===== config.mk =====
export PLATFORM = ihp-sg13g2
export DESIGN_NAME = peecc_uart_word_bridge
export DESIGN_NICKNAME = d
export VERILOG_FILES = /design/src/rtl/peecc_uart_word_bridge_pkg.sv /design/src/rtl/peecc_uart_word_bridge_phy.sv /design/src/rtl/peecc_uart_word_bridge.sv
export SDC_FILE = /design/constraint.sdc
export NUM_CORES = 1
export LEC_CHECK = 0
export ABC_AREA = 1
export BUFFER_PORTS_ARGS = -buffer_cell sg13g2_buf_2
export CAP_MARGIN = 20
export CORE_MARGIN = 24
export CORE_UTILIZATION = 40
export DETAILED_ROUTE_END_ITERATION = 6
export PLACE_DENSITY_LB_ADDON = 0.2
export SYNTH_ARGS = -nofsm -noshare
export SYNTH_HDL_FRONTEND = slang
export SYNTH_SLANG_ARGS = --single-unit

===== constraint.sdc =====
create_clock -name M_CLK_OSC -period 1.6 [get_ports M_CLK_OSC]
set_input_delay 0.32 -clock M_CLK_OSC [delete_from_list [all_inputs] [get_ports M_CLK_OSC]]
set_output_delay 0.32 -clock M_CLK_OSC [all_outputs]
set_load 0.005 [all_outputs]

===== src/rtl/peecc_uart_word_bridge_pkg.sv =====
// Shared constants, state encodings and sizing helpers
// for the PEECC UART word bridge.
package peecc_uart_word_bridge_pkg;

    localparam logic [7:0] SYNC_RX_DEF = 8'hA5;
    localparam logic [7:0] SYNC_TX_DEF = 8'h5A;

    typedef enum logic [1:0] {
        R_SYNC,
        R_DATA,
        R_HOLD
    } rx_state_e;

    typedef enum logic [1:0] {
        T_IDLE,
        T_SYNC,
        T_DATA
    } tx_state_e;

    typedef enum logic [1:0] {
        P_IDLE,
        P_START,
        P_BITS,
        P_STOP
    } phy_rx_e;

    function automatic int bytes_for(input int width);
        return (width + 7) / 8;
    endfunction

endpackage


===== src/rtl/peecc_uart_word_bridge_phy.sv =====
// 8N1 UART PHY: input synchroniser, mid-bit receiver,
// and a transmitter that chains bytes without idle bits.
module peecc_uart_phy
    import peecc_uart_word_bridge_pkg::*;
#(
    parameter int CLKS_PER_BIT = 10
) (
    input  logic       clk,
    input  logic       rst,
    input  logic       rx_line,
    output logic       tx_line,
    output logic       rx_vld,
    output logic [7:0] rx_byte,
    output logic       rx_err,
    input  logic       tx_start,
    input  logic [7:0] tx_byte,
    output logic       tx_busy
);

    localparam int CW = $clog2(CLKS_PER_BIT + 1);
    localparam logic [CW-1:0] HALF = CW'(CLKS_PER_BIT / 2 - 1);
    localparam logic [CW-1:0] LAST = CW'(CLKS_PER_BIT - 1);

    logic          s1, s2;
    phy_rx_e       prx, prx_d;
    logic [CW-1:0] cnt;
    logic [2:0]    bitn;
    logic [7:0]    sh;
    logic          mid, full;

    logic          tact;
    logic [9:0]    tsh;
    logic [CW-1:0] tcnt;
    logic [3:0]    tbit;

    assign mid     = (cnt == HALF);
    assign full    = (cnt == LAST);
    assign rx_byte = sh;

    // two-flop synchroniser for the asynchronous RX pin
    always_ff @(posedge clk) begin
        if (rst) begin
            s1 <= 1'b1;
            s2 <= 1'b1;
        end else begin
            s1 <= rx_line;
            s2 <= s1;
        end
    end

    // receiver next state: start re-check at mid-bit, then 8 data and stop
    always_comb begin
        prx_d = prx;
        unique case (prx)
            P_IDLE:  if (!s2) prx_d = P_START;
            P_START: if (mid) prx_d = s2 ? P_IDLE : P_BITS;
            P_BITS:  if (full && bitn == 3'd7) prx_d = P_STOP;
            P_STOP:  if (full) prx_d = P_IDLE;
        endcase
    end

    // receiver state, bit timer and LSB-first shifter
    always_ff @(posedge clk) begin
        if (rst) begin
            prx    <= P_IDLE;
            cnt    <= '0;
            bitn   <= '0;
            sh     <= '0;
            rx_vld <= 1'b0;
            rx_err <= 1'b0;
        end else begin
            prx    <= prx_d;
            rx_vld <= 1'b0;
            rx_err <= 1'b0;
            if (prx == P_IDLE || prx_d != prx || full) cnt <= '0;
            else cnt <= cnt + 1'b1;
            if (prx == P_START && prx_d == P_BITS) bitn <= '0;
            if (prx == P_BITS && full) begin
                sh   <= {s2, sh[7:1]};
                bitn <= bitn + 1'b1;
            end
            if (prx == P_STOP && full) begin
                rx_vld <= s2;
                rx_err <= !s2;
            end
        end
    end

    // free for a new byte in the last cycle of the stop bit
    assign tx_busy = tact && !(tbit == 4'd9 && tcnt == LAST);

    // transmitter shifter; line is registered so it is glitch-free
    always_ff @(posedge clk) begin
        if (rst) begin
            tact    <= 1'b0;
            tsh     <= '1;
            tcnt    <= '0;
            tbit    <= '0;
            tx_line <= 1'b1;
        end else begin
            tx_line <= tact ? tsh[0] : 1'b1;
            if (tx_start && !tx_busy) begin
                tsh  <= {1'b1, tx_byte, 1'b0};
                tcnt <= '0;
                tbit <= '0;
                tact <= 1'b1;
            end else if (tact) begin
                if (tcnt == LAST) begin
                    tcnt <= '0;
                    tsh  <= {1'b1, tsh[9:1]};
                    if (tbit == 4'd9) tact <= 1'b0;
                    else tbit <= tbit + 1'b1;
                end else begin
                    tcnt <= tcnt + 1'b1;
                end
            end
        end
    end

endmodule


===== src/rtl/peecc_uart_word_bridge.sv =====
// UART-to-word bridge: framing FSMs, inter-byte timeout
// and saturating RX error accounting around the UART PHY.
module peecc_uart_word_bridge
    import peecc_uart_word_bridge_pkg::*;
#(
    parameter int         DIN_W     = 32,
    parameter int         DOUT_W    = 42,
    parameter int         CLK_HZ    = 4000000,
    parameter int         BAUD      = 115200,
    parameter int         TIMEOUT_B = 20,
    parameter logic [7:0] SYNC_RX   = SYNC_RX_DEF,
    parameter logic [7:0] SYNC_TX   = SYNC_TX_DEF
) (
    input  logic              M_CLK_OSC,
    input  logic              M_RESET,
    input  logic              uart_rx,
    output logic              uart_tx,
    output logic [DIN_W-1:0]  din_data,
    output logic              din_valid,
    input  logic              din_ready,
    input  logic [DOUT_W-1:0] dout_data,
    input  logic              dout_valid,
    output logic              dout_ready,
    output logic              frame_err,
    output logic [7:0]        err_count,
    output logic              busy
);

    localparam int CPB    = CLK_HZ / BAUD;
    localparam int RXB    = bytes_for(DIN_W);
    localparam int TXB    = bytes_for(DOUT_W);
    localparam int RXW    = RXB * 8;
    localparam int TXW    = TXB * 8;
    localparam int TO_CYC = TIMEOUT_B * CPB;
    localparam int RIW    = $clog2(RXB + 1);
    localparam int TIW    = $clog2(TXB + 1);
    localparam int TW     = $clog2(TO_CYC + 1);
    localparam logic [RIW-1:0] RX_LAST = RIW'(RXB - 1);
    localparam logic [TIW-1:0] TX_END  = TIW'(TXB);
    localparam logic [TW-1:0]  TO_LAST = TW'(TO_CYC - 1);

    logic       rx_vld, rx_err, tx_start, tx_busy;
    logic [7:0] rx_byte, tx_byte;

    rx_state_e      rs, rs_d;
    logic [RIW-1:0] ridx;
    logic [RXW-1:0] rword;
    logic [TW-1:0]  tmr;
    logic           rx_fail;

    tx_state_e      ts, ts_d;
    logic [TIW-1:0] tidx;
    logic [TXW-1:0] tword;
    logic           load, adv, rdy_d;

    peecc_uart_phy #(
        .CLKS_PER_BIT(CPB)
    ) u_phy (
        .clk     (M_CLK_OSC),
        .rst     (M_RESET),
        .rx_line (uart_rx),
        .tx_line (uart_tx),
        .rx_vld  (rx_vld),
        .rx_byte (rx_byte),
        .rx_err  (rx_err),
        .tx_start(tx_start),
        .tx_byte (tx_byte),
        .tx_busy (tx_busy)
    );

    assign din_data  = rword[DIN_W-1:0];
    assign din_valid = (rs == R_HOLD);
    assign busy      = (rs != R_SYNC) || (ts != T_IDLE);

    // RX framing: hunt sync, collect bytes, hold word until accepted
    always_comb begin
        rs_d    = rs;
        rx_fail = 1'b0;
        unique case (rs)
            R_SYNC: begin
                if (rx_err) rx_fail = 1'b1;
                else if (rx_vld && rx_byte == SYNC_RX) rs_d = R_DATA;
            end
            R_DATA: begin
                if (rx_err) begin
                    rx_fail = 1'b1;
                    rs_d    = R_SYNC;
                end else if (rx_vld) begin
                    if (ridx == RX_LAST) rs_d = R_HOLD;
                end else if (tmr == TO_LAST) begin
                    rx_fail = 1'b1;
                    rs_d    = R_SYNC;
                end
            end
            R_HOLD: begin
                if (rx_vld || rx_err) rx_fail = 1'b1;
                if (din_ready) rs_d = R_SYNC;
            end
            default: rs_d = R_SYNC;
        endcase
    end

    // RX word assembly, inter-byte timer and error counter
    always_ff @(posedge M_CLK_OSC) begin
        if (M_RESET) begin
            rs        <= R_SYNC;
            ridx      <= '0;
            rword     <= '0;
            tmr       <= '0;
            frame_err <= 1'b0;
            err_count <= '0;
        end else begin
            rs        <= rs_d;
            frame_err <= rx_fail;
            if (rx_fail && err_count != 8'hFF) err_count <= err_count + 8'd1;
            if (rs == R_SYNC) ridx <= '0;
            if (rs == R_DATA && rx_vld) begin
                rword <= RXW'({rx_byte, rword} >> 8);
                ridx  <= ridx + 1'b1;
            end
            if (rs == R_DATA && !rx_vld) tmr <= tmr + 1'b1;
            else tmr <= '0;
        end
    end

    // TX framing: capture result, send sync then bytes LSB first
    always_comb begin
        ts_d     = ts;
        tx_start = 1'b0;
        tx_byte  = tword[7:0];
        load     = 1'b0;
        adv      = 1'b0;
        unique case (ts)
            T_IDLE: begin
                if (dout_valid && dout_ready) begin
                    ts_d = T_SYNC;
                    load = 1'b1;
                end
            end
            T_SYNC: begin
                tx_start = 1'b1;
                tx_byte  = SYNC_TX;
                if (!tx_busy) ts_d = T_DATA;
            end
            T_DATA: begin
                if (tidx != TX_END) begin
                    tx_start = 1'b1;
                    adv      = !tx_busy;
                end else if (!tx_busy) begin
                    ts_d = T_IDLE;
                end
            end
            default: ts_d = T_IDLE;
        endcase
        rdy_d = (ts_d == T_IDLE);
    end

    // TX state, result shift register and registered ready
    always_ff @(posedge M_CLK_OSC) begin
        if (M_RESET) begin
            ts         <= T_IDLE;
            tidx       <= '0;
            tword      <= '0;
            dout_ready <= 1'b0;
        end else begin
            ts         <= ts_d;
            dout_ready <= rdy_d;
            if (load) begin
                tword <= TXW'(dout_data);
                tidx  <= '0;
            end else if (adv) begin
                tword <= tword >> 8;
                tidx  <= tidx + 1'b1;
            end
        end
    end

endmodule


* After elaboration in Yosys (flattened, before gate mapping)
Index checks and enable logic that the tools add are counted.
** Operators by class
- Bitwise gates (word level) :: 4
- Reductions and logical operators :: 40
- Eq/ne operators :: 24
- Add/subtract/negate cells :: 8
- Multiplexer cells :: 46
** Operator list (number)
- $mux W42 :: 2
- $mux W2 :: 16
- $mux W9 :: 3
- $mux W1 :: 14
- $reduce_bool A2 Y1 :: 7
- $add A6 B1 Y6 const B :: 2
- $eq A6 B6 Y1 const B :: 2
- $logic_and A1 B1 Y1 :: 12
- $mux W3 :: 4
- $pmux W2 S3 :: 2
- $reduce_or A2 Y1 :: 6
- $add A10 B1 Y10 const B :: 1
- $eq A10 B10 Y1 const B :: 1
- $eq A2 B2 Y1 const B :: 5
- $add A3 B1 Y3 const B :: 3
- $add A8 B1 Y8 const B :: 1
- $eq A8 B8 Y1 const B :: 1
- $logic_not A2 Y1 :: 4
- $mux W8 :: 1
- $ne A8 B8 Y1 const B :: 1
- $pmux W2 S4 :: 1
- $eq A2 B1 Y1 const B :: 3
- $eq A6 B5 Y1 const B :: 1
- $mux W6 :: 1
- 18 further kinds :: 28
** Word-level totals
- Input bits :: 47
- Flip-flop bits (word level) :: 148
- Output and inout port bits :: 45

* Longest topological paths before layout
Gate-level depths: netlist (run 1).
- Depth after elaboration :: 9
- Mapped depth :: 13

* Hierarchy
A second synthesis (run 1) with hierarchy kept.
** Unflattened totals
- Cells, all modules :: 804
- Area total of the unflattened synthesis :: 12992.6 um^2
** Modules (own cells, without submodules)
- peecc_uart_word_bridge :: area each 9158.8 um^2, cells an instance 559, times used 1
- peecc_uart_phy :: area each 3833.8 um^2, cells an instance 245, times used 1

* Least setup slack after synthesis (run 1)
OpenSTA, ideal clock, no wires.
- Path type :: flip-flop to flip-flop
- Start point :: register u_phy.tcnt[5]
- End point :: register tword[38]
- Arrival time :: 1.020 ns
- Library setup time :: 0.124 ns
- Path slack :: 0.456 ns
- Cell stages (with the launch flop) :: 13
- Cells stage by stage :: dfrbpq_1 > nand2_2 > inv_2 > nand3_1 > o21ai_1 > buf_4 > nand2_2 > buf_8 > nand2_2 > inv_8 > buf_16 > a22oi_1 > nor2_1
** On the way
- Word-level cells in the longest chain between the ends :: 8
** Ends and longest elaborated chain
- from (decl) :: RTL line peecc_uart_word_bridge_phy.sv:33 : logic [CW-1:0] tcnt;
- from (signal assigned) :: RTL line peecc_uart_word_bridge_phy.sv:114 : tcnt <= tcnt + 1'b1;
- $eq A6 B6 Y1 :: RTL line peecc_uart_word_bridge_phy.sv:90 : assign tx_busy = tact && !(tbit == 4'd9 && tcnt == LAST);
- $logic_and A1 B1 Y1 :: RTL line peecc_uart_word_bridge_phy.sv:90
- $logic_not A1 Y1 :: RTL line peecc_uart_word_bridge_phy.sv:90
- $logic_and A1 B1 Y1 :: RTL line peecc_uart_word_bridge_phy.sv:90
- $logic_not A1 Y1 :: RTL line peecc_uart_word_bridge.sv:148 : adv = !tx_busy;
- $mux W1 :: RTL line peecc_uart_word_bridge.sv:146 : if (tidx != TX_END) begin
- $mux W1 :: RTL line peecc_uart_word_bridge.sv:133 : unique case (ts)
- $reduce_bool A2 Y1 (no source line)
- to (signal assigned) :: RTL line peecc_uart_word_bridge.sv:169 : tword <= TXW'(dout_data);
- to (signal assigned) :: RTL line peecc_uart_word_bridge.sv:172 : tword <= tword >> 8;
- to (decl) :: RTL line peecc_uart_word_bridge.sv:53 : logic [TXW-1:0] tword;
No other way between the ends.
A chain may end at the register's enable or synchronous reset.

* Worst setup path in the final report (run 1)
- Start point :: register ts[0]
- End point :: register tword[0]
** On the way
- Word-level cells in the longest chain between the ends :: 3
- Elaborated cells between the ends (all ways) :: 6
** Ends and longest elaborated chain
- from (decl) :: RTL line peecc_uart_word_bridge.sv:51 : tx_state_e ts, ts_d;
- from (signal assigned) :: RTL line peecc_uart_word_bridge.sv:166 : ts <= ts_d;
- $eq A2 B2 Y1 or $logic_not A2 Y1 (tied branches) :: RTL line peecc_uart_word_bridge.sv:133
- $mux W1 :: RTL line peecc_uart_word_bridge.sv:133
- $reduce_bool A2 Y1 (no source line) or $mux W42 (tied branches)
Parallel ways exist; a longest one is shown, timed or not.

==> results of run 1 <==
[worst paths after layout]
| check | start | end | slack, ns |
|---|---|---|---|
| worst min-delay path | uart_rx | u_phy.s1 | 0.11 |
| worst max-delay path | ts[0] | tword[0] | 0.24 |
| worst min register to register | u_phy.s1 | u_phy.s2 | 0.27 |
| worst max register to register | ts[0] | tword[0] | 0.24 |
[routing by layer]
| layer | part of all wire (%) | routed length, um | track usage (%) |
|---|---|---|---|
| Metal5 | 0 | 0 | 0 |
| Metal4 | 0.97 | 219 | 0 |
| Metal3 | 44 | 9860 | 9.64 |
| Metal2 | 55 | 12400 | 14.4 |
[synthesized netlist by cell type]
library cell	n	area share, %
inv_8	1	0.14
nor2_1	72	4.1
a22oi_1	42	3.6
nand2_1	97	5.5
nor4_1	3	0.26
nand3b_1	3	0.30
buf_2	10	0.71
nor2_2	4	0.34
dfrbpq_1	148	57
and2_2	1	0.085
buf_16	1	0.35
inv_2	4	0.23
xnor2_1	7	0.79
buf_8	9	1.7
o21ai_1	60	4.3
nor3_1	28	2.0
inv_1	68	2.9
nand3_1	21	1.5
xor2_1	5	0.57
nand2b_1	14	0.99
nor2b_1	38	2.7
buf_1	24	1.4
nor2b_2	4	0.40
nand4_1	1	0.085
a21oi_1	101	7.2
and2_1	2	0.14
tiehi	1	0.057
nand2_2	8	0.68
inv_4	1	0.085
buf_4	1	0.11
nor3_2	3	0.38
[flip-flops by register name, summed over array words and instances, names as in the netlist, 3 cells and up]
name	count
tidx	3
u_phy.cnt	6
err_count	8
tword	42
u_phy.tbit	4
din_data	32
ridx	3
u_phy.bitn	3
u_phy.tsh	9
u_phy.tcnt	6
u_phy.rx_byte	8
tmr	10
[cells by family (layout without fill, tap and decap cells)]
kind of cell / Yosys count / count (layout) / synth area share [%]
AOI/OAI and AO/OA: 203 / 203 / 15.0
other: 1 / 148 / 0.0567
xor gates and xnor gates: 12 / 12 / 1.36
buffers and inverters: 119 / 297 / 7.54
DFF: 148 / 148 / 56.7
and+or+nand+nor: 299 / 299 / 19.4
[cell usage in the layout, fill, tap and decap left out, types with 4 or more instances in the layout]
cell type	Yosys	final
a22oi_1	42	42
buf_8	9	34
inv_2	4	4
buf_2	10	99
buf_16	1	16
xor2_1	5	5
tiehi	1	148
nor3_1	28	28
nor2_1	72	72
nand2b_1	14	14
buf_1	24	61
o21ai_1	60	60
xnor2_1	7	7
nand3_1	21	21
a21oi_1	101	101
nor2b_2	4	4
dfrbpq_1	148	148
nand2_1	97	97
nand2_2	8	8
nor2_2	4	4
nor2b_1	38	38
inv_1	68	80
[metrics by stage]
step / util [%] / instance area (sq um) / hold slack [ns] / setup slack [ns] / total power, W
2_1_floorplan: - / 13900 / 0.253 / 0.456 / 0.00553
3_3_place_gp: 47.3 / 14700 / 0.261 / 0.131 / 0.00563
3_5_place_dp: 47.3 / 14700 / 0.265 / 0.0687 / 0.00563
4_1_cts: 52.4 / 16300 / 0.0966 / 0.120 / 0.00993
5_1_grt: 52.4 / 16300 / 0.0898 / 0.0514 / 0.0102
6_report: 52.4 / 16300 / 0.115 / 0.236 / 0.00988
[worst max-delay path, cell delays in order (launching register included)]
cell and delay, ns:
dfrbpq_1 0.19, nor2_1 0.12, nor2b_1 0.22, buf_2 0.17, buf_1 0.14, buf_1 0.18, nand2b_1 0.09, o21ai_1 0.06
a21oi_1 0.08
[area by class of cell]
cell class / count / area (sq um) / share of cell area [%]
multi-input combinational: 514 / 4580 / 28.1
timing repair buffer: 162 / 1380 / 8.47
inverter: 74 / 428 / 2.63
clock inverter: 12 / 65.3 / 0.401
tie: 148 / 1070 / 6.60
sequential: 148 / 7250 / 44.5
clock buffer: 49 / 1500 / 9.24
[power by group through the flow]
stage                     Combinational [W]  Clock, W  Sequential [W]
after floorplan                    0.000335         0         0.00519
after global placement             0.000422         0         0.00520
after detailed placement           0.000424         0         0.00520
after CTS                          0.000426   0.00434         0.00516
after global routing               0.000487   0.00453         0.00517
final                              0.000428   0.00429         0.00516
==> metrics, run 1 <==
total gr overflow 0; # diodes 0; synthesized area per cell 16.4 sq um; Switch Pwr 0.00161 W; CP Launch Type flop; non-filler cells, final 1107; Area growth syn-to-layout 27.2%; First-pass DRT Iterations 4; die area 0.0515 sq mm; clk buf depth 3; first-pass GRT wire length 35800 um; fin crit period 1.36 ns; WP data required 1.84 ns; combinational share of power 4.3%; Final GP Congestion 0.514; max-fanout violation count 1; Layout fillers 1834; initial antenna violation count 0; Core Box Area 0.0310 sq mm; detailed-route wire length 22500 um; Hold WC Path Type input port to flop; Post-layout nets 1144; CTS tree done; Max FO, Critical Path 8; Synth Cell Area 0.0128 sq mm; pwr dens 607 mW/mm^2; Post-CTS Resized 0; max cap viols 0; Mapped Cells 782; sequential share of power 52.2%; largest net degree at the start of global routing 17; detailed placement HPWL 17300 um; # IOs 92; WHS Path Cells 2; Clock Skews 0.00551 ns; Setup violations, final 0; Final ANT Viol Nets 0; clk sink count 148; Iter 0 DRT Violations 185; critical path arrival 1.61 ns; Tap Cells 0; post-route clock period utilization 85.2%; worst skew pair latency 0.37 ns; clock buffer count from CTS 49; Placed Cells incl. Taps 1045; WL/cell 20.3 um; die width 227 um; deepest level of the CTS H-tree 5; Crit. End Element flop; CTS root buffer buf_8; FP Rows 46; post-synthesis sequential area ratio 56.7%; CTS clock-pin slew for the worst setup and hold paths 0.03 ns; fmax 733 MHz; unique cell type count in the Yosys netlist 31; violated checks fanout limit; P_int 0.00827 W; Slew Limit Fails 0; flops & latches, synth 148; Reg2Reg Depth 8; DR DRC count 0; die height 227 um; Crit Path Category flop to flop; I/O Buffers 91; status finished with violations; Vias per Instance 5.15; share of cells above drive strength 1 15.9%; Fin Setup TNS 0 ns; setup bufs post-CTS 0; via count 5697; final hold vios 0; switching portion of total power 16.3%; static leakage 995 nW; CTS Hold Bufs 0; Worst-Margin Slew 0.309 ns; All-Layer GR Usage 5.90%; synth warn 1; Rel. slew slack 87.7%; vias in the first global route 5917; Clk pwr share 43.4%; VDD IR max 13000 uV; initial cell density of the core 41.2%; RSZ-0062 raised after global routing false
No activity file was read; power rests on OpenSTA's default activity.
==> run 2, diff against run 1 <==
Settings changed: CORE_MARGIN 24 to 30.
==> run 2 against run 1 <==
Compared with the run above: the run still ends with fanout limit unresolved; global-route usage decreased by 0.58 points; non-clock buffer count decreased by 1; routed wire length grew 0.88%; fmax fell by 0.49%; setup slack got worse by 0.0067 ns; utilization down 1.1 points; cell count hardly changed; final area increased by 0.11%.
==> metrics, run 2 (synthesized netlist as in run 1, its figures left out) <==
status finished with violations; violated checks fanout limit; Layout fillers 1857 (+1.3%); detailed-route wire length 22700 um (+0.88%); critical path arrival 1.61 ns (about the same); # IOs 92 (unchanged); initial cell density of the core 40.3% (-0.88 points); I/O Buffers 91 (unchanged); final hold vios 0 (unchanged); first-pass GRT wire length 36100 um (+1.0%); Post-CTS Resized 0 (unchanged); static leakage 1040 nW (+4.6%); Crit Path Category flop to flop; via count 5624 (-1.3%); Core Box Area 0.0317 sq mm (+2.2%); commonest cells after routing, fill and taps aside 148 x dfrbpq_1, 148 x tiehi, 101 x a21oi_1, 99 x buf_2, 97 x nand2_1; pwr dens 606 mW/mm^2 (-0.20%); P_int 0.00828 W (about the same); Clk pwr share 43.3% (about the same); largest reg by FF count tword; CP top delay family buffers and inverters; CP max stage cell dfrbpq_1; WL/cell 20.5 um (+0.97%); All-Layer GR Usage 5.32% (-0.58 points); Switch Pwr 0.00159 W (-0.79%); First-pass DRT Iterations 4 (unchanged); detailed placement HPWL 17600 um (+1.7%); switching portion of total power 16.1% (-0.11 points); Final ANT Viol Nets 0 (unchanged); CP Cell Sequence nor2_1 -> nor2b_1 -> buf_2 -> buf_2 -> buf_1 -> buf_1 -> nor2b_1 -> a22oi_1 -> a21oi_1; Max FO, Critical Path 8 (unchanged); initial antenna violation count 0 (unchanged); fin crit period 1.37 ns (+0.00670 ns); WP data required 1.84 ns (about the same); largest net degree at the start of global routing 17 (unchanged); Setup violations, final 0 (unchanged); CTS Hold Bufs 0 (unchanged); worst skew pair latency 0.37 ns (about the same); max FFs per register 42 (unchanged); post-route clock period utilization 85.6% (+0.42 points); fin area 0.0163 sq mm (+0.11%); RSZ-0062 raised after global routing false; DR DRC count 0 (unchanged); Rel. slew slack 86.5% (-1.1 points); Crit. End Element flop; Worst-Margin Slew 0.338 ns (+0.0281 ns); CP Launch Type flop; Post-layout nets 1143 (-0.087%); CTS clock-pin slew for the worst setup and hold paths 0.02 ns (about the same); vias in the first global route 5833 (-1.4%); fmax 730 MHz (-0.49%); Buf/Inv on CP 4 (+1); Placed Area 0.0147 sq mm (+0.19%); share of cells above drive strength 1 16.0% (+0.10 points); clk sink count 148 (unchanged); Final GP Congestion 0.516 (+0.21%); combinational share of power 4.4% (about the same); Iter 0 DRT Violations 189 (+2.2%); total gr overflow 0 (unchanged); FP Rows 47 (+2.2%); max-fanout violation count 1 (unchanged); Vias per Instance 5.08 (-1.2%); CTS tree done; die height 239 um (+5.3%); clk buf depth 3 (unchanged); die area 0.0571 sq mm (+11%); Hold WC Path Type input port to flop; sequential share of power 52.3% (about the same); # diodes 0 (unchanged); Fin Setup TNS 0 ns (unchanged); setup bufs post-CTS 0 (unchanged); Area growth syn-to-layout 27.3%; Tap Cells 0 (unchanged); Slew Limit Fails 0 (unchanged); CTS root buffer buf_8; deepest level of the CTS H-tree 5 (unchanged); VDD IR max 6480 uV (-50%); slowest cell delay on critical path 0.18 ns (-0.04 ns); clock buffer count from CTS 49 (unchanged); max cap viols 0 (unchanged); die width 239 um (+5.3%); Clock Skews 0.00542 ns (-0.0000879 ns)
run 2: changes by cell type in the layout (fill, tap and decap cells not counted), sizes merged:
cell / before / now
buf: 211 / 210
run 2: worst reg2reg max path, delay by kind of cell, from the launching register on:
kind,cells,stage delay (ns)
compound gates,2,0.15
buf+inv,4,0.54
flops,1,0.18
simple gates,3,0.36
run 2: final cells by class:
| class | instances | area (sq um) | share of cell area (%) |
|---|---|---|---|
| tie | 148 | 1070 | 6.59 |
| multi-input combinational | 514 | 4580 | 28.1 |
| inverter | 74 | 428 | 2.63 |
| timing repair buffer | 161 | 1400 | 8.57 |
| sequential | 148 | 7250 | 44.5 |
| clock buffer | 49 | 1500 | 9.23 |
| clock inverter | 12 | 65.3 | 0.401 |
run 2: stage by stage:
| step | setup WS [ns] | hold slack, ns | std cells | power (W) | util, % |
|---|---|---|---|---|---|
| 2_1_floorplan | 0.456 | 0.253 | 929 | 0.00553 | - |
| 3_3_place_gp | 0.235 | 0.257 | 1044 | 0.00563 | 46.4 |
| 3_5_place_dp | 0.157 | 0.260 | 1045 | 0.00563 | 46.4 |
| 4_1_cts | 0.191 | 0.0977 | 1106 | 0.00994 | 51.4 |
| 5_1_grt | 0.0770 | 0.0803 | 1106 | 0.0102 | 51.4 |
| 6_report | 0.230 | 0.114 | 1106 | 0.00987 | 51.4 |
run 2: power groups by stage:
stage,registers [W],logic [W],clock network [W]
2_1_floorplan,0.00519,0.000335,0
6_report,0.00516,0.000430,0.00428
3_5_place_dp,0.00521,0.000426,0
3_3_place_gp,0.00520,0.000423,0
4_1_cts,0.00516,0.000428,0.00435
5_1_grt,0.00517,0.000486,0.00453
run 2: worst paths after layout:
kind | start | end | slack, ns | depth (start not counted)
max | ts[0] | tword[32] | 0.23 | 9
min | uart_rx | u_phy.s1 | 0.11 | 2
max reg2reg | ts[0] | tword[32] | 0.23 | 9
min reg2reg | u_phy.s1 | u_phy.s2 | 0.27 | 1
run 2: metal layers:
metal	GRT usage [%]	part of all wire (%)	routed length, um
Metal2	13.7	57	12800
Metal3	8.14	42	9580
Metal4	0.0151	1.3	293
Metal5	0	0	0
==> run 3, diff against run 2 <==
Settings changed: ABC_AREA 1 to default, SYNTH_HIERARCHICAL from default to 1.
==> run 3 against run 2 <==
Compared with the run above: the run still ends with fanout limit unresolved; first-iteration DRC count increased by 5.8%; routed wire length increased by 9.3%; cell count increased by 0.36%; sequential share of layout area decreased by 2.4 points; global-route usage increased by 0.23 points; utilization increased by 0.43 points; clock-buffer cell count unchanged; via count increased by 5.6%; final area increased by 5.7%; total power increased by 1.7%; largest power group unchanged.
==> metrics, run 3 <==
Synth area leaders dfrbpq_1 54%, mux2_1 6.0%, nand2_1 5.8%; die height 244 um (+2.1%); clk buf depth 3 (unchanged); Final ANT Viol Nets 0 (unchanged); clock buffer count from CTS 49 (unchanged); initial antenna violation count 0 (unchanged); CTS clock-pin slew for the worst setup and hold paths 0.03 ns (about the same); Post-layout nets 1147 (+0.35%); Rel. slew slack 84.0% (-2.5 points); Hold WC Path Type input port to flop; Crit. End Element flop; P_int 0.00838 W (+1.3%); clk sink count 148 (unchanged); largest net degree at the start of global routing 17 (unchanged); detailed placement HPWL 18400 um (+4.7%); Setup violations, final 0 (unchanged); post-route clock period utilization 97.6% (+12 points); Mapped Cells 792 (+1.3%); top-count cell post-synth dfrbpq_1; Worst-Margin Slew 0.400 ns (+0.0625 ns); Placed Cells incl. Taps 1047 (+0.19%); Placement Setup Slack 0.0143 ns (-0.143 ns); max FFs per register 42 (unchanged); CP top delay family simple AND/OR/NAND/NOR gates; WHS Path Cells 2 (unchanged); # IOs 92 (unchanged); Worst Hold End u_phy/s1; worst r2r src u_phy/tcnt[2]; Final GP Congestion 0.514 (-0.23%); RSZ-0062 raised after global routing true; deepest level of the CTS H-tree 5 (unchanged); most common cell after layout, fill and taps aside tiehi; synthesized area per cell 17.1 sq um (+4.4%); fin crit period 1.56 ns (+0.191 ns); total gr overflow 0 (unchanged); Max FO, Critical Path 8 (unchanged); first-pass GRT wire length 38500 um (+6.7%); WL/cell 22.4 um (+8.9%); die area 0.0595 sq mm (+4.3%); via count 5939 (+5.6%); routed wl Metal4 141 um (-52%); WP data required 1.84 ns (about the same); Layout fillers 1912 (+3.0%); vias in the first global route 6122 (+5.0%); slowest cell delay on critical path 0.23 ns (+0.05 ns); I/O Buffers 91 (unchanged); post-synth top area share 53.6% (-3.1 points); FF-to-FF End tword[33]; max cap viols 0 (unchanged); ys flop type dfrbpq_1; Metal3 routed WL 11500 um (+20%); Synth Cell Area 0.0135 sq mm (+5.7%); FP Rows 48 (+2.1%); Reg2Reg Depth 10 (+1); sequential share of power 51.9% (-0.4 points); max-fanout violation count 1 (unchanged); violated checks fanout limit; Iter 0 DRT Violations 200 (+5.8%); Slew Limit Fails 0 (unchanged); pwr dens 582 mW/mm^2 (-3.9%); reg2reg setup slack 0.04 ns (-0.19 ns); CTS tree done; status finished with violations; share of cells above drive strength 1 18.0% (+2.0 points); CP max stage cell and3_2; Clock Skews 0.00542 ns (+0.00000247 ns); detailed-route wire length 24800 um (+9.3%); Area growth syn-to-layout 27.3% (about the same); final hold vios 0 (unchanged); Buf/Inv on CP 3 (-1); CTS root buffer buf_8; non-filler cells, final 1110 (+0.36%); Crit Path Category flop to flop; critical path arrival 1.81 ns (+0.20 ns); Metal2 Wirelength 13100 um (+2.4%); Clk pwr share 42.8% (-0.5 points); worst skew pair latency 0.37 ns (about the same); Switch Pwr 0.00165 W (+3.6%); Hold Path Origin uart_rx; # diodes 0 (unchanged); synth warn 4 (+3); unique cell type count in the Yosys netlist 36 (+16%); static leakage 1090 nW (+5.0%); fmax 641 MHz (-12%); Core Box Area 0.0333 sq mm (+4.9%); flops & latches, synth 148 (unchanged); setup ws final 0.0389 ns (-0.191 ns); GR Layer Usage Metal4 0% (-0.015 points); Metal3 Track Usage GR 9.32% (+1.2 points); global routing's busiest layer Metal2; Vias per Instance 5.35 (+5.2%); CP Cell Sequence or4_1 -> or2_1 -> o21ai_1 -> inv_1 -> inv_2 -> and3_2 -> buf_8 -> mux2_1 -> nor2_2 -> nor3_1; Metal2 track demand over resource 13.3% (-0.47 points); Tap Cells 0 (unchanged); initial cell density of the core 40.7% (+0.33 points); biggest area consumer among synthesized cells dfrbpq_1; VDD IR max 8260 uV (+27%); Synth top cells by count 148 x dfrbpq_1, 109 x nand2_1, 88 x nor2_1, 66 x a21oi_1, 57 x nor3_1; All-Layer GR Usage 5.55% (+0.23 points); DR DRC count 0 (unchanged); First-pass DRT Iterations 6 (+2); CP Launch Type flop; switching portion of total power 16.5% (+0.31 points); combinational share of power 5.3% (+0.9 points); largest reg by FF count tword; post-synthesis sequential area ratio 53.6% (-3.1 points); die width 244 um (+2.1%); commonest cells after routing, fill and taps aside 148 x tiehi, 144 x dfrbpq_1, 108 x nand2_1, 97 x buf_2, 68 x nor2_1
run 3: how the worst max path moves through the flow:
stage / to / cells after the start / startpoint / slack, ns
4_1_cts: tword[25] / 10 / u_phy/tcnt[1] / -0.0005
6_report: tword[33] / 10 / u_phy/tcnt[2] / 0.04
2_1_floorplan: tidx[2] / 13 / u_phy/tcnt[1] / 0.003
3_3_place_gp: tword[30] / 10 / u_phy/tcnt[1] / 0.04
5_1_grt: tword[33] / 10 / u_phy/tcnt[4] / -0.07
3_5_place_dp: tword[29] / 10 / u_phy/tcnt[1] / 0.01
run 3: kinds of logic after synthesis:
group,share of synthesized area [%]
AO/OA/AOI/OAI,7.15
AND/OR/NAND/NOR,25.3
multiplexers,6.03
XOR/XNOR,2.68
flip-flops,53.6
buffers and inverters,5.15
other,0.107
run 3: layout make-up:
type                            count  area [sq um]  share of cell area [%]
Clock buffer                       49          1500                    8.73
Clock inverter                     12          65.3                   0.379
Inverter                           20           111                   0.642
Multi-Input combinational cell    567          5730                    33.2
Sequential cell                   148          7260                    42.1
Tie cell                          148          1070                    6.23
Timing Repair Buffer              166          1490                    8.66
run 3: stage by stage:
step           instance area [sq um]  hold slack, ns  utilization (%)   TNS (ns)  power (W)
2_1_floorplan                  14600           0.264                -          0    0.00559
3_3_place_gp                   15400           0.275             46.4          0    0.00573
3_5_place_dp                   15400           0.276             46.4          0    0.00574
4_1_cts                        17000          0.0939             51.1  -0.000540     0.0101
5_1_grt                        17200          0.0810             51.8     -0.964     0.0104
6_report                       17200           0.112             51.8          0     0.0100
run 3: layer usage:
| metal | part of all wire, % | vias to the layer above |
|---|---|---|
| Metal4 | 0.57 | 0 |
| Metal5 | 0 | - |
| Metal1 | - | 3283 |
| Metal2 | 53 | 2621 |
| Metal3 | 46 | 35 |
run 3: worst reg2reg max path: cells and delay by family, from the launching register on:
family | cells | stage delay (ns)
AND/OR/NAND/NOR | 5 | 0.66
buffers and inverters | 3 | 0.28
multiplexers | 1 | 0.17
AO/OA/AOI/OAI | 1 | 0.14
flip-flops | 1 | 0.19
run 3: timing repair:
item / CTS / global route
hold buffers: 0 / 0
pin swaps: 0 / 16
setup buffers: 0 / 2
resized for setup: 0 / 42
endpoints found under the setup margin: 1 / 39
run 3: power by group through the flow:
stage / clock network (W) / registers [W] / logic [W]
after detailed placement: 0 / 0.00525 / 0.000486
final: 0.00429 / 0.00521 / 0.000533
after global placement: 0 / 0.00525 / 0.000482
after floorplan: 0 / 0.00523 / 0.000361
after CTS: 0.00435 / 0.00521 / 0.000490
after global routing: 0.00454 / 0.00522 / 0.000594
